**config.mk**
```make
export PLATFORM = ihp-sg13g2
export DESIGN_NAME = lcd_pattern_sched
export DESIGN_NICKNAME = d
export VERILOG_FILES = /design/src/rtl/lcd_pkg.sv /design/src/rtl/lcd_frame_edge.sv /design/src/rtl/lcd_pattern_sched.sv
export SDC_FILE = /design/constraint.sdc
export NUM_CORES = 1
export LEC_CHECK = 0
export BUFFER_PORTS_ARGS = -buffer_cell sg13g2_buf_2
export CORE_UTILIZATION = 30
export DETAILED_ROUTE_END_ITERATION = 10
export PLACE_DENSITY = 0.62
export SYNTH_ARGS = -nofsm -noshare
export SYNTH_HDL_FRONTEND = slang
export SYNTH_HIERARCHICAL = 1
export SYNTH_SLANG_ARGS = --single-unit
export TNS_END_PERCENT = 20
```
**constraint.sdc**
```tcl
create_clock -name CLK -period 0.93 [get_ports CLK]
set_input_delay 0.186 -clock CLK [delete_from_list [all_inputs] [get_ports CLK]]
set_output_delay 0.186 -clock CLK [all_outputs]
set_load 0.005 [all_outputs]
```
**src/rtl/lcd_pkg.sv**
```systemverilog
// Shared types and the solid-fill colour table for the LCD test-pattern scheduler.
package lcd_pkg;

  typedef enum logic [1:0] {PAT_BARS, PAT_SOLID, PAT_CHECK, PAT_GRAD} pattern_e;

  typedef enum logic [1:0] {IDLE, AUTO, MAN} sched_state_e;

  localparam logic [2:0] COLOUR_LAST = 3'd6;

  // {R,G,B}: white, yellow, cyan, green, magenta, red, blue
  localparam logic [23:0] COLOUR_LUT [0:6] = '{
    24'hFFFFFF, 24'hFFFF00, 24'h00FFFF, 24'h00FF00, 24'hFF00FF, 24'hFF0000, 24'h0000FF
  };

  function automatic logic [23:0] colour_of(input logic [2:0] idx);
    logic [23:0] rgb;
    case (idx)
      3'd1:    rgb = COLOUR_LUT[1];
      3'd2:    rgb = COLOUR_LUT[2];
      3'd3:    rgb = COLOUR_LUT[3];
      3'd4:    rgb = COLOUR_LUT[4];
      3'd5:    rgb = COLOUR_LUT[5];
      3'd6:    rgb = COLOUR_LUT[6];
      default: rgb = COLOUR_LUT[0];
    endcase
    return rgb;
  endfunction

endpackage

```
**src/rtl/lcd_frame_edge.sv**
```systemverilog
// Registers active-low VD and flags its falling edge as a one-cycle frame boundary (fb).
module lcd_frame_edge (
  input  logic clk,
  input  logic rst,
  input  logic vd,
  output logic fb
);

  logic vd_q;

  always_ff @(posedge clk or posedge rst) begin
    if (rst) begin
      vd_q <= 1'b1;
    end else begin
      vd_q <= vd;
    end
  end

  assign fb = vd_q & ~vd;

endmodule

```
**src/rtl/lcd_pattern_sched.sv**
```systemverilog
// Frame-synchronous test-pattern scheduler: auto or manual advance, applied only at VD falls.
// Optional macro LCD_SCHED_FREEZE_EN adds a FREEZE input that suspends frame-boundary updates.
module lcd_pattern_sched
  import lcd_pkg::*;
#(
  parameter int unsigned FRAMES_PER_PATTERN = 60,
  parameter int unsigned NUM_PATTERNS       = 4,
  parameter int unsigned CNT_W              = 8
) (
  input  logic             CLK,
  input  logic             RST,
  input  logic             VD,
  input  logic             MODE_AUTO,
  input  logic             BTN_NEXT,
`ifdef LCD_SCHED_FREEZE_EN
  input  logic             FREEZE,
`endif
  output logic [1:0]       PAT_SEL,
  output logic [23:0]      SOLID_RGB,
  output logic [CNT_W-1:0] FRAME_CNT,
  output logic             SWITCHING
);

  localparam logic [1:0]       LAST_PAT = 2'(NUM_PATTERNS - 1);
  localparam logic [CNT_W-1:0] LAST_CNT = CNT_W'(FRAMES_PER_PATTERN - 1);
  localparam logic [CNT_W-1:0] CNT_MAX  = {CNT_W{1'b1}};

  logic fb_raw, fb;

  lcd_frame_edge u_frame_edge (
    .clk (CLK),
    .rst (RST),
    .vd  (VD),
    .fb  (fb_raw)
  );

`ifdef LCD_SCHED_FREEZE_EN
  assign fb = fb_raw & ~FREEZE;
`else
  assign fb = fb_raw;
`endif

  sched_state_e     state_q, state_d;
  logic [1:0]       pat_q, pat_d;
  logic [CNT_W-1:0] cnt_q, cnt_d;
  logic [2:0]       col_q, col_d;
  logic             pend_q, pend_d;
  logic             sw_q, sw_d;
  logic             adv;

  // The current state's advance rule is evaluated on a mode-change fb; the counter is then cleared.
  always_comb begin
    state_d = state_q;
    pat_d   = pat_q;
    cnt_d   = cnt_q;
    col_d   = col_q;
    pend_d  = pend_q;
    sw_d    = 1'b0;
    adv     = 1'b0;

    unique case (state_q)
      IDLE: begin
        pend_d = 1'b0;
        if (fb) begin
          state_d = MODE_AUTO ? AUTO : MAN;
          cnt_d   = '0;
        end
      end
      AUTO: begin
        pend_d = 1'b0;
        if (fb) begin
          if (cnt_q == LAST_CNT) begin
            adv   = 1'b1;
            cnt_d = '0;
          end else begin
            cnt_d = cnt_q + 1'b1;
          end
          if (!MODE_AUTO) begin
            state_d = MAN;
            cnt_d   = '0;
          end
        end
      end
      MAN: begin
        if (fb) begin
          pend_d = 1'b0;
          if (pend_q | BTN_NEXT) begin
            adv   = 1'b1;
            cnt_d = '0;
          end else if (cnt_q != CNT_MAX) begin
            cnt_d = cnt_q + 1'b1;
          end
          if (MODE_AUTO) begin
            state_d = AUTO;
            cnt_d   = '0;
          end
        end else if (BTN_NEXT) begin
          pend_d = 1'b1;
        end
      end
      default: begin
        state_d = IDLE;
      end
    endcase

    if (adv) begin
      sw_d  = 1'b1;
      pat_d = (pat_q == LAST_PAT) ? 2'd0 : pat_q + 2'd1;
      if (pat_d == PAT_SOLID) begin
        col_d = (col_q == COLOUR_LAST) ? 3'd0 : col_q + 3'd1;
      end
    end
  end

  always_ff @(posedge CLK or posedge RST) begin
    if (RST) begin
      state_q <= IDLE;
      pat_q   <= 2'd0;
      cnt_q   <= '0;
      col_q   <= 3'd0;
      pend_q  <= 1'b0;
      sw_q    <= 1'b0;
    end else begin
      state_q <= state_d;
      pat_q   <= pat_d;
      cnt_q   <= cnt_d;
      col_q   <= col_d;
      pend_q  <= pend_d;
      sw_q    <= sw_d;
    end
  end

  assign PAT_SEL   = pat_q;
  assign SOLID_RGB = colour_of(col_q);
  assign FRAME_CNT = cnt_q;
  assign SWITCHING = sw_q;

endmodule
```
**ihp-sg13g2_excerpts/config.mk**
```make
# Excerpt of ihp-sg13g2/config.mk
# The design's config.mk overrides what is set with ?=.
export DONT_USE_CELLS += \
sg13g2_lgcp_1 \
sg13g2_sighold \
sg13g2_slgcp_1 \
sg13g2_dfrbp_2
export MIN_ROUTING_LAYER    ?= Metal2
export MAX_ROUTING_LAYER    ?= Metal5
```
**ihp-sg13g2_excerpts/tech.lef**
```lef
# Excerpt of ihp-sg13g2/lef/sg13g2_tech.lef
LAYER Metal1
  TYPE ROUTING ;
  DIRECTION HORIZONTAL ;
  PITCH 0.42 ;
  WIDTH 0.16 ;
END Metal1
LAYER Metal2
  TYPE ROUTING ;
  DIRECTION VERTICAL ;
  PITCH 0.48 ;
  WIDTH 0.20 ;
END Metal2
LAYER Metal3
  TYPE ROUTING ;
  DIRECTION HORIZONTAL ;
  PITCH 0.42 ;
  WIDTH 0.20 ;
END Metal3
LAYER Metal4
  TYPE ROUTING ;
  DIRECTION VERTICAL ;
  PITCH 0.48 ;
  WIDTH 0.20 ;
END Metal4
LAYER Metal5
  TYPE ROUTING ;
  DIRECTION HORIZONTAL ;
  PITCH 0.42 ;
  WIDTH 0.20 ;
END Metal5
# Excerpt of ihp-sg13g2/lef/sg13g2_stdcell.lef
SITE CoreSite
  CLASS CORE ;
  SIZE 0.48 BY 3.78 ;
END CoreSite
```
**ihp-sg13g2_excerpts/setRC.tcl**
```tcl
# Excerpt of ihp-sg13g2/setRC.tcl
# Resistance in kohm and capacitance in pF, per um of wire. Final timing uses extracted values instead.
set_layer_rc -layer Metal2 -resistance 2.53519E-03 -capacitance 1.69121E-04
set_layer_rc -layer Metal3 -resistance 1.54329E-03 -capacitance 1.82832E-04
set_layer_rc -layer Metal4 -resistance 6.31424E-04 -capacitance 1.66454E-04
set_layer_rc -layer Metal5 -resistance 6.84051E-04 -capacitance 8.57431E-05
set_wire_rc -signal -resistance 2.07259E-03 -capacitance 1.73072E-04
set_wire_rc -clock -resistance 2.48603E-03 -capacitance 1.44812E-04
```
**ihp-sg13g2_excerpts/cells.lib**
```liberty
/* An excerpt, not the whole library; the values are those that the flow read. Cells: for some kinds
   of gate, the type with the most instances after synthesis. It also covers part of the worst setup
   path after layout. Some of that path's arcs have their delay table, with only the index points
   near the path's slews and loads. Of an arc's conditions, only those that set its delay on the
   path are kept. Other cells, attributes and tables are omitted. */
/* ihp-sg13g2/lib/sg13g2_stdcell_typ_1p20V_25C.lib */
library (sg13g2_stdcell_typ_1p20V_25C) {
  delay_model : table_lookup;
  capacitive_load_unit (1,pf);
  leakage_power_unit : "1pW";
  time_unit : "1ns";
  voltage_unit : "1V";
  nom_temperature : 25;
  nom_voltage : 1.2;
  operating_conditions (sg13g2_stdcell_typ_1p20V_25C) {
    process : 1;
    temperature : 25;
    voltage : 1.2;
  }
  lu_table_template (TIMING_DELAY_7x7ds1) {
    variable_1 : input_net_transition;
    variable_2 : total_output_net_capacitance;
  }
  cell (sg13g2_buf_1) {
    area : 7.2576;
    cell_leakage_power : 110.317;
    pin (X) {
      direction : "output";
      function : "A";
      timing () {
        related_pin : "A";
        timing_sense : positive_unate;
        timing_type : combinational;
        cell_fall (TIMING_DELAY_7x7ds1) {
          index_1 ("0.0966, 0.174");
          index_2 ("0.001, 0.0234, 0.039");
          values ( \
            "0.0854813, 0.142136, 0.177085", \
            "0.105421, 0.163464, 0.198522" \
          );
        }
      }
    }
    pin (A) {
      direction : "input";
      capacitance : 0.00226339;
    }
  }
  cell (sg13g2_dfrbpq_1) {
    area : 48.9888;
    cell_leakage_power : 510.516;
    pin (Q) {
      direction : "output";
      function : "IQ";
    }
    pin (CLK) {
      direction : "input";
      capacitance : 0.00276968;
    }
    pin (D) {
      direction : "input";
      capacitance : 0.00141962;
    }
    pin (RESET_B) {
      direction : "input";
      capacitance : 0.00508666;
    }
    ff (IQ,IQN) {
      clear : "RESET_B'";
      clocked_on : "CLK";
      next_state : "D";
    }
  }
  cell (sg13g2_dfrbpq_2) {
    area : 50.8032;
    pin (Q) {
      direction : "output";
      function : "IQ";
      timing () {
        related_pin : "CLK";
        timing_sense : non_unate;
        timing_type : rising_edge;
        cell_rise (TIMING_DELAY_7x7ds1) {
          index_1 ("0.0186, 0.0966");
          index_2 ("0.001, 0.0468");
          values ( \
            "0.167479, 0.239245", \
            "0.205028, 0.276785" \
          );
        }
      }
    }
    pin (CLK) {
      direction : "input";
      capacitance : 0.00277906;
    }
    pin (D) {
      direction : "input";
      capacitance : 0.00142328;
    }
    pin (RESET_B) {
      direction : "input";
      capacitance : 0.00513072;
    }
    ff (IQ,IQN) {
      clear : "RESET_B'";
      clocked_on : "CLK";
      next_state : "D";
    }
  }
  cell (sg13g2_nand2_1) {
    area : 7.2576;
    pin (Y) {
      direction : "output";
      function : "!(A*B)";
      timing () {
        related_pin : "B";
        timing_sense : negative_unate;
        timing_type : combinational;
        cell_rise (TIMING_DELAY_7x7ds1) {
          index_1 ("0.0186, 0.0966");
          index_2 ("0.001, 0.0234, 0.039");
          values ( \
            "0.0264791, 0.090237, 0.133536", \
            "0.0522366, 0.133473, 0.178013" \
          );
        }
      }
    }
    pin (A) {
      direction : "input";
      capacitance : 0.00288593;
    }
    pin (B) {
      direction : "input";
      capacitance : 0.00297812;
    }
  }
  cell (sg13g2_nand3_1) {
    area : 9.072;
    pin (Y) {
      direction : "output";
      function : "!(A*B*C)";
      timing () {
        related_pin : "C";
        timing_sense : negative_unate;
        timing_type : combinational;
        cell_fall (TIMING_DELAY_7x7ds1) {
          index_1 ("0.0186, 0.0966");
          index_2 ("0.001, 0.0234");
          values ( \
            "0.0571511, 0.192513", \
            "0.0828929, 0.223763" \
          );
        }
      }
    }
    pin (A) {
      direction : "input";
      capacitance : 0.00287977;
    }
    pin (B) {
      direction : "input";
      capacitance : 0.00300949;
    }
    pin (C) {
      direction : "input";
      capacitance : 0.00297917;
    }
  }
  cell (sg13g2_nand4_1) {
    area : 10.8864;
    pin (Y) {
      direction : "output";
      function : "!(A*B*C*D)";
      timing () {
        related_pin : "D";
        timing_sense : negative_unate;
        timing_type : combinational;
        cell_fall (TIMING_DELAY_7x7ds1) {
          index_1 ("0.0186, 0.0966");
          index_2 ("0.001, 0.0234");
          values ( \
            "0.0829563, 0.26089", \
            "0.108794, 0.289985" \
          );
        }
      }
    }
    pin (A) {
      direction : "input";
      capacitance : 0.00287103;
    }
    pin (B) {
      direction : "input";
      capacitance : 0.00301034;
    }
    pin (C) {
      direction : "input";
      capacitance : 0.00302907;
    }
    pin (D) {
      direction : "input";
      capacitance : 0.00299934;
    }
  }
  cell (sg13g2_nor2b_2) {
    area : 12.7008;
    pin (Y) {
      direction : "output";
      function : "!(A+!B_N)";
      timing () {
        related_pin : "B_N";
        timing_sense : positive_unate;
        timing_type : combinational;
        cell_rise (TIMING_DELAY_7x7ds1) {
          index_1 ("0.0186, 0.0966");
          index_2 ("0.001, 0.0468");
          values ( \
            "0.0785573, 0.213982", \
            "0.116584, 0.252127" \
          );
        }
      }
    }
    pin (A) {
      direction : "input";
      capacitance : 0.00567165;
    }
    pin (B_N) {
      direction : "input";
      capacitance : 0.00268047;
    }
  }
  cell (sg13g2_o21ai_1) {
    area : 9.072;
    cell_leakage_power : 126.64;
    pin (Y) {
      direction : "output";
      function : "!((A1+A2)*B1)";
    }
    pin (A1) {
      direction : "input";
      capacitance : 0.00337155;
    }
    pin (A2) {
      direction : "input";
      capacitance : 0.0033406;
    }
    pin (B1) {
      direction : "input";
      capacitance : 0.00320963;
    }
  }
  cell (sg13g2_xnor2_1) {
    area : 14.5152;
    pin (Y) {
      direction : "output";
      function : "!(A^B)";
      timing () {
        related_pin : "B";
        timing_sense : positive_unate;
        timing_type : combinational;
        when : "A";
        cell_fall (TIMING_DELAY_7x7ds1) {
          index_1 ("0.0186, 0.0966");
          index_2 ("0.001, 0.0234, 0.039");
          values ( \
            "0.0719399, 0.16319, 0.226812", \
            "0.103958, 0.197621, 0.261463" \
          );
        }
      }
    }
    pin (A) {
      direction : "input";
      capacitance : 0.00562179;
    }
    pin (B) {
      direction : "input";
      capacitance : 0.00508831;
    }
  }
}
```
# Word level (Yosys, flattened, before mapping)
# Index checks and enable logic that the tools add are counted.
dict set report word_totals {
  reg_bits 18
  inputBits 5
  output_inout_bits 35
  wordCells 68
}
dict set report op_classes {
  add_sub_neg 3
  eq_ne 19
  muxes 28
  bitwise 3
  reduce_logical 8
}
# op count
set ops {}
lappend ops {{$pmux 24 s6} 1}
lappend ops {{$mux 8} 8}
lappend ops {{$pmux 8 s3} 1}
lappend ops {{$mux 2} 7}
lappend ops {{$ne 2x2->1 const B} 5}
lappend ops {{$reduce_and 5->1} 2}
lappend ops {{$eq 3x3->1 const B} 3}
lappend ops {{$add 8x1->8 const B} 1}
lappend ops {{$eq 8x6->1 const B} 1}
lappend ops {{$ne 8x8->1 const B} 1}
lappend ops {{$mux 1} 7}
lappend ops {{$eq 3x2->1 const B} 2}
lappend ops {{$pmux 2 s3} 1}
lappend ops {{$eq 2x1->1 const B} 2}
lappend ops {{$eq 2x2->1 const B} 2}
lappend ops {{$ne 4x4->1 const B} 1}
lappend ops {{$pmux 1 s2} 2}
lappend ops {{$reduce_and 2->1} 2}
lappend ops {{$add 3x1->3 const B} 1}
lappend ops {{$eq 3x1->1 const B} 1}
lappend ops {{$mux 3} 1}
lappend ops {{$ne 3x3->1 const B} 1}
lappend ops {{$reduce_bool 3->1} 1}
lappend ops {{$add 2x1->2 const B} 1}
lappend ops {{6 further kinds} 6}

# Logic depth before layout (Yosys ltp)
dict set report logic_depth {
  depth_word 6
  depth_mapped 7
  depth_no_buf 6
}

# Hierarchy
# Netlist, hierarchy kept.
# module instances cells_per_inst area_per_inst_um2
set by_module_without_submodules {}
lappend by_module_without_submodules {lcd_pattern_sched 1 137 1997.6}
lappend by_module_without_submodules {lcd_frame_edge 1 4 70.8}

# Worst setup path before layout
# Ideal clock, no wire load.
dict set report synth_timing {
  kind {register to register}
  startpoint {register state_q[0]}
  endpoint {register col_q[2]}
  arrival_time_ps 894
  required_ps 812
  slack_ps -82
  stages_incl_launch_ff 7
  synth_period_minus_slack_ps 1012
  cell_sequence {dfrbpq_1 -> buf_16 -> nor2b_1 -> nand4_1 -> a21oi_2 -> nand2_2 -> mux2_1}
}
dict set report synth_between {
  elab_chain_cells 3
  elab_cells_between_ends 4
  cone_classes {eq/ne: 2; mux: 1; reduce/logical: 1}
}
# element line
set synth_lines {}
lappend synth_lines {{start, declared} lcd_pattern_sched.sv:43} ;# sched_state_e state_q, state_d;
lappend synth_lines {{start signal, assigned} lcd_pattern_sched.sv:124} ;# state_q <= state_d;
lappend synth_lines {{$eq 2x2->1 / $eq 2x1->1 (equally long branches)} lcd_pattern_sched.sv:61} ;# unique case (state_q)
lappend synth_lines {{$pmux 1 s2 *} lcd_pattern_sched.sv:61}
lappend synth_lines {{$reduce_and 2->1 (no source line) *} --}
lappend synth_lines {{end signal, assigned} lcd_pattern_sched.sv:127} ;# col_q <= col_d;
lappend synth_lines {{end, declared} lcd_pattern_sched.sv:46} ;# logic [2:0] col_q, col_d;
# Every way passes the cells marked *; elsewhere a longest branch is shown, timed or not.
# A chain may end at the register's enable or synchronous reset.

# Worst setup path after layout
dict set report layout_timing {
  startpoint {register state_q[0]}
  endpoint {register pat_q[1], in the netlist PAT_SEL[1]}
}
dict set report layout_between {
  elab_chain_cells 2
  elab_cells_between_ends 3
  cone_classes {eq/ne: 2; mux: 1}
}
# element line
set layout_lines {}
lappend layout_lines {{$eq 2x2->1 / $eq 2x1->1 (equally long branches)} lcd_pattern_sched.sv:61}
lappend layout_lines {{$pmux 1 s2 *} lcd_pattern_sched.sv:61}
lappend layout_lines {{end signal, assigned} lcd_pattern_sched.sv:125} ;# pat_q <= pat_d;
lappend layout_lines {{end, declared} lcd_pattern_sched.sv:44} ;# logic [1:0] pat_q, pat_d;
# Marks and branches as above.

# The excerpt's cells in the synthesized netlist
# lib_cell count total_area_um2
set synth_cell_usage {}
lappend synth_cell_usage {buf_1 21 152.4}
lappend synth_cell_usage {dfrbpq_1 18 881.8}
lappend synth_cell_usage {o21ai_1 16 145.2}
lappend synth_cell_usage {nand2_1 14 101.6}
lappend synth_cell_usage {nand3_1 8 72.6}
lappend synth_cell_usage {nand4_1 2 21.8}
lappend synth_cell_usage {xnor2_1 1 14.5}
lappend synth_cell_usage {{types not in the excerpt (25)} 61 678.5}
lappend synth_cell_usage {{all cells} 141 2068.3}

# Worst setup path after layout, arc by arc
# Extracted parasitics: loads include the wires, and delays are computed at the effective capacitance, not at the whole load.
dict set report layout_path_start {
  kind {register to register}
  launch_clock_arrival_ns 0.1890
}
# lib_cell arc edges wire_delay_in_ns input_slew_ns fanout load_pF cell_delay_ns t_out_ns
set layout_path_arcs {}
lappend layout_path_arcs {dfrbpq_2 {CLK -> Q} {rise -> rise} 0.0000 0.0426 5 0.0244 0.2154 0.4044}
lappend layout_path_arcs {nor2b_2 {B_N -> Y} {rise -> rise} 0.0004 0.0611 1 0.0041 0.1085 0.5133}
lappend layout_path_arcs {nand4_1 {D -> Y} {rise -> fall} 0.0000 0.0455 2 0.0110 0.1721 0.6854}
lappend layout_path_arcs {buf_1 {A -> X} {fall -> fall} 0.0001 0.1540 2 0.0106 0.1249 0.8104}
lappend layout_path_arcs {nand2_1 {B -> Y} {fall -> rise} 0.0000 0.0447 1 0.0045 0.0460 0.8564}
lappend layout_path_arcs {nand3_1 {C -> Y} {rise -> fall} 0.0000 0.0358 1 0.0061 0.0938 0.9502}
lappend layout_path_arcs {xnor2_1 {B -> Y} {fall -> fall} 0.0000 0.0791 1 0.0031 0.1056 1.0559}
dict set report layout_path_end {
  arrival_time_ns 1.0559
  required_ns 1.0015
  slack_ns -0.0544
}

==> metrics.md <==
| Metric | Value |
|---|---|
| Clk pwr share | 15.9% |
| DRC viols | 0 |
| Top post-synthesis cells by count | buf_1 (21), dfrbpq_1 (18), o21ai_1 (16) |
| F_max | 1016 MHz |
| CP Class | reg -> reg |
| Tap cells | 0 |
| Number of DRC markers in iteration 0 | 59 |
| RSZ-0062 raised after global routing | true |
| Reg clk slew, reported paths | 0.04 ns |
| DR pass1 iterations | 4 |
| Area Overhead vs Synth | 26.49% |
| Routed WL | 4190 um |
| Switching power | 662.2 uW |
| Metal3 wire len | 2206 um |
| Critical Path RT | 1.00 ns |
| Starting density of the core | 31.56% |
| Most common cell in the netlist | buf_1 |
| Failing checks | negative setup slack |
| Crit path max fanout | 5 |
| ANT cells | 0 |
| # rows | 21 |
| Die X-Extent | 118.0 um |
| Post-synth top area share | 42.63% |
| Antenna violations before repair | 0 |
| Netlist Area Pre-Place | 2068 um^2 |
| CP arrival | 1.06 ns |
| Max-fanout violation count | 0 |
| Total CTS buffers | 5 |
| Die height | 118.0 um |
| Worst-Skew Late Latency | 0.19 ns |
| Gate Count Post-Synth | 141 |
| Clk buf depth | 2 |
| Wire length on Metal2 | 1899 um |
| Global-route wire length before repair | 6624 um |
| Slew headroom | 93.76% |
| H-tree depth | 2 |
| Slew @ Worst Pin | 0.1565 ns |
| Setup-failing EPs final | 11 |
| Unique cell type count in the Yosys netlist | 32 |
| Setup ws final | -0.05436 ns |
| Worst hold path class | in -> reg |
| Vias in the first global route | 1074 |
| Total number of vias | 1084 |
| Post-Syn Area per Cell | 14.67 um^2 |
| VDD IR-drop max | 14.15 mV |
| Critical Path End Type | register |
| Sequential fraction of the synthesis area | 42.63% |
| Worst R2R Setup Slack | -0.05 ns |
| Share of layout cells above drive strength 1 | 38.35% |
| Startpoint types | register |
| Seq pwr share | 54.1% |
| Flip-flop and latch count after synthesis | 18 |
| Antenna Nets Post-Route | 0 |
| Clock sinks | 18 |
| Hold WS | 0.1719 ns |
| Core Util, Final | 39.92% |
| Final min period | 0.9844 ns |
| Yosys warning total | 4 |
| Slew Limit Fails | 0 |
| Core area | 6554 um^2 |
| Pwr Density | 972.6 nW/um^2 |
| Leak | 0.2584 uW |
| IO Count | 40 |
| Final hold vios | 0 |
| Dominant cell type by area after synthesis | dfrbpq_1 |
| Comb power frac | 30.0% |
| DP HPWL | 3334 um |
| IO Port Bufs | 39 |
| Fin crit share | 105.8% |
| Syn Nets | 146 |
| Root Buffer | buf_4 |
| Via density | 5.262 |
| Top_reg_cell synth | dfrbpq_1 |
| Clock skew | 0.004526 ns |
| Switch share | 26.02% |
| MaxCap Viol Count | 0 |
| Metal4 WL | 84 um |
| Int Pwr | 1882 uW |
| Placer Congestion | 0.5003 |
| Die area | 13930 um^2 |
| Grt ovf | 0 |
| TritonCTS clock tree | built |
| Gr usage total | 4.376% |
| Largest net degree at the start of global routing | 9 |
| Avg WL per Cell | 20.34 um |
| # hold bufs at CTS | 0 |
| Synth area leaders | dfrbpq_1 (43%), buf_1 (7.4%), o21ai_1 (7.0%), nand2_1 (4.9%), buf_16 (4.4%) |
| Setup TNS | -0.3484 ns |
| Status | finished, violations left |
| NumNets Final | 210 |
| Final Power | 2545 uW |
## power by group through the flow
stage                     Clock, uW  Sequential, uW  Combinational, uW
after floorplan                   0            1370                493
after global placement            0            1380                744
after detailed placement          0            1380                755
after CTS                       423            1370                770
after global routing            451            1400                843
final                           406            1380                762
## sequential cells by signal, indices dropped and copies added (netlist names)
signal             cells
FRAME_CNT              8
PAT_SEL                2
SWITCHING              1
col_q                  3
pend_q                 1
state_q                2
u_frame_edge/vd_q      1
## critical path: stages, from the launching register on
cell and delay, ns:
dfrbpq_2 0.22, nor2b_2 0.11, nand4_1 0.17, buf_1 0.12, nand2_1 0.05, nand3_1 0.09
xnor2_1 0.11
## worst paths after layout
kind / from / to / depth (start not counted)
worst max-delay path: state_q[0] / PAT_SEL[1] / 6
worst min-delay path: VD / u_frame_edge/vd_q / 3
worst max register to register: state_q[0] / PAT_SEL[1] / 6
worst min register to register: PAT_SEL[1] / PAT_SEL[1] / 1
max in group asynchronous: RST / FRAME_CNT[7] / 3
min in group asynchronous: RST / u_frame_edge/vd_q / 2
## layout make-up
class | count | area [um^2]
Clock buffer | 6 | 79.83
Timing Repair Buffer | 82 | 682.2
Fill cell | 415 | 3937
Inverter | 10 | 54.43
Sequential cell | 18 | 896.3
Multi-Input combinational cell | 88 | 892.7
Clock inverter | 2 | 10.89
## cell families (layout without fill, tap and decap cells)
family                 after synthesis  in the layout  share of synthesized area (%)
multiplexers                         1              1                         0.8772
AND/OR/NAND/NOR                     56             56                          25.35
buffers and inverters               35            100                          15.97
XOR/XNOR                             2              2                          1.404
flip-flops                          18             18                          42.63
AO/OA/AOI/OAI                       29             29                          13.77
## cells in the final DEF (no fill, tap or decap), types with 2 or more instances in the layout
cell type / n
a21oi_2: 4
nand2b_1: 3
nor2b_1: 3
a21oi_1: 4
buf_2: 48
nand3_1: 8
inv_1: 12
dfrbpq_1: 10
a21o_2: 2
dfrbpq_2: 8
a22oi_1: 2
buf_4: 5
or2_1: 2
nand2_2: 5
and3_1: 2
buf_1: 35
nand2_1: 10
nand4_1: 2
and2_1: 3
nor3_2: 2
nor2_1: 9
o21ai_1: 16
## per-stage QoR
step | setup slack (ns) | area [um^2] | std cells
finish | -0.05436 | 2616 | 206
global route | -0.1420 | 2616 | 206
CTS | -0.04433 | 2589 | 205
detailed placement | -0.08943 | 2477 | 197
global placement | -0.09651 | 2477 | 197
floorplan | -0.05069 | 2081 | 141
## layer usage
metal / up-vias / share of wire, % / GRT usage (%)
Metal5: - / 0 / 0
Metal4: 0 / 2.0 / 0
Metal3: 22 / 53 / 7.609
Metal2: 472 / 45 / 10.18
Metal1: 590 / - / -
## repair_timing
item                                    in CTS  in global routing
setup buffers                                0                  1
gates resized for setup                      6                  8
endpoints found under the setup margin      37                 38
pin swaps                                   12                  3
Note: power is estimated with default switching activity, not from simulation.
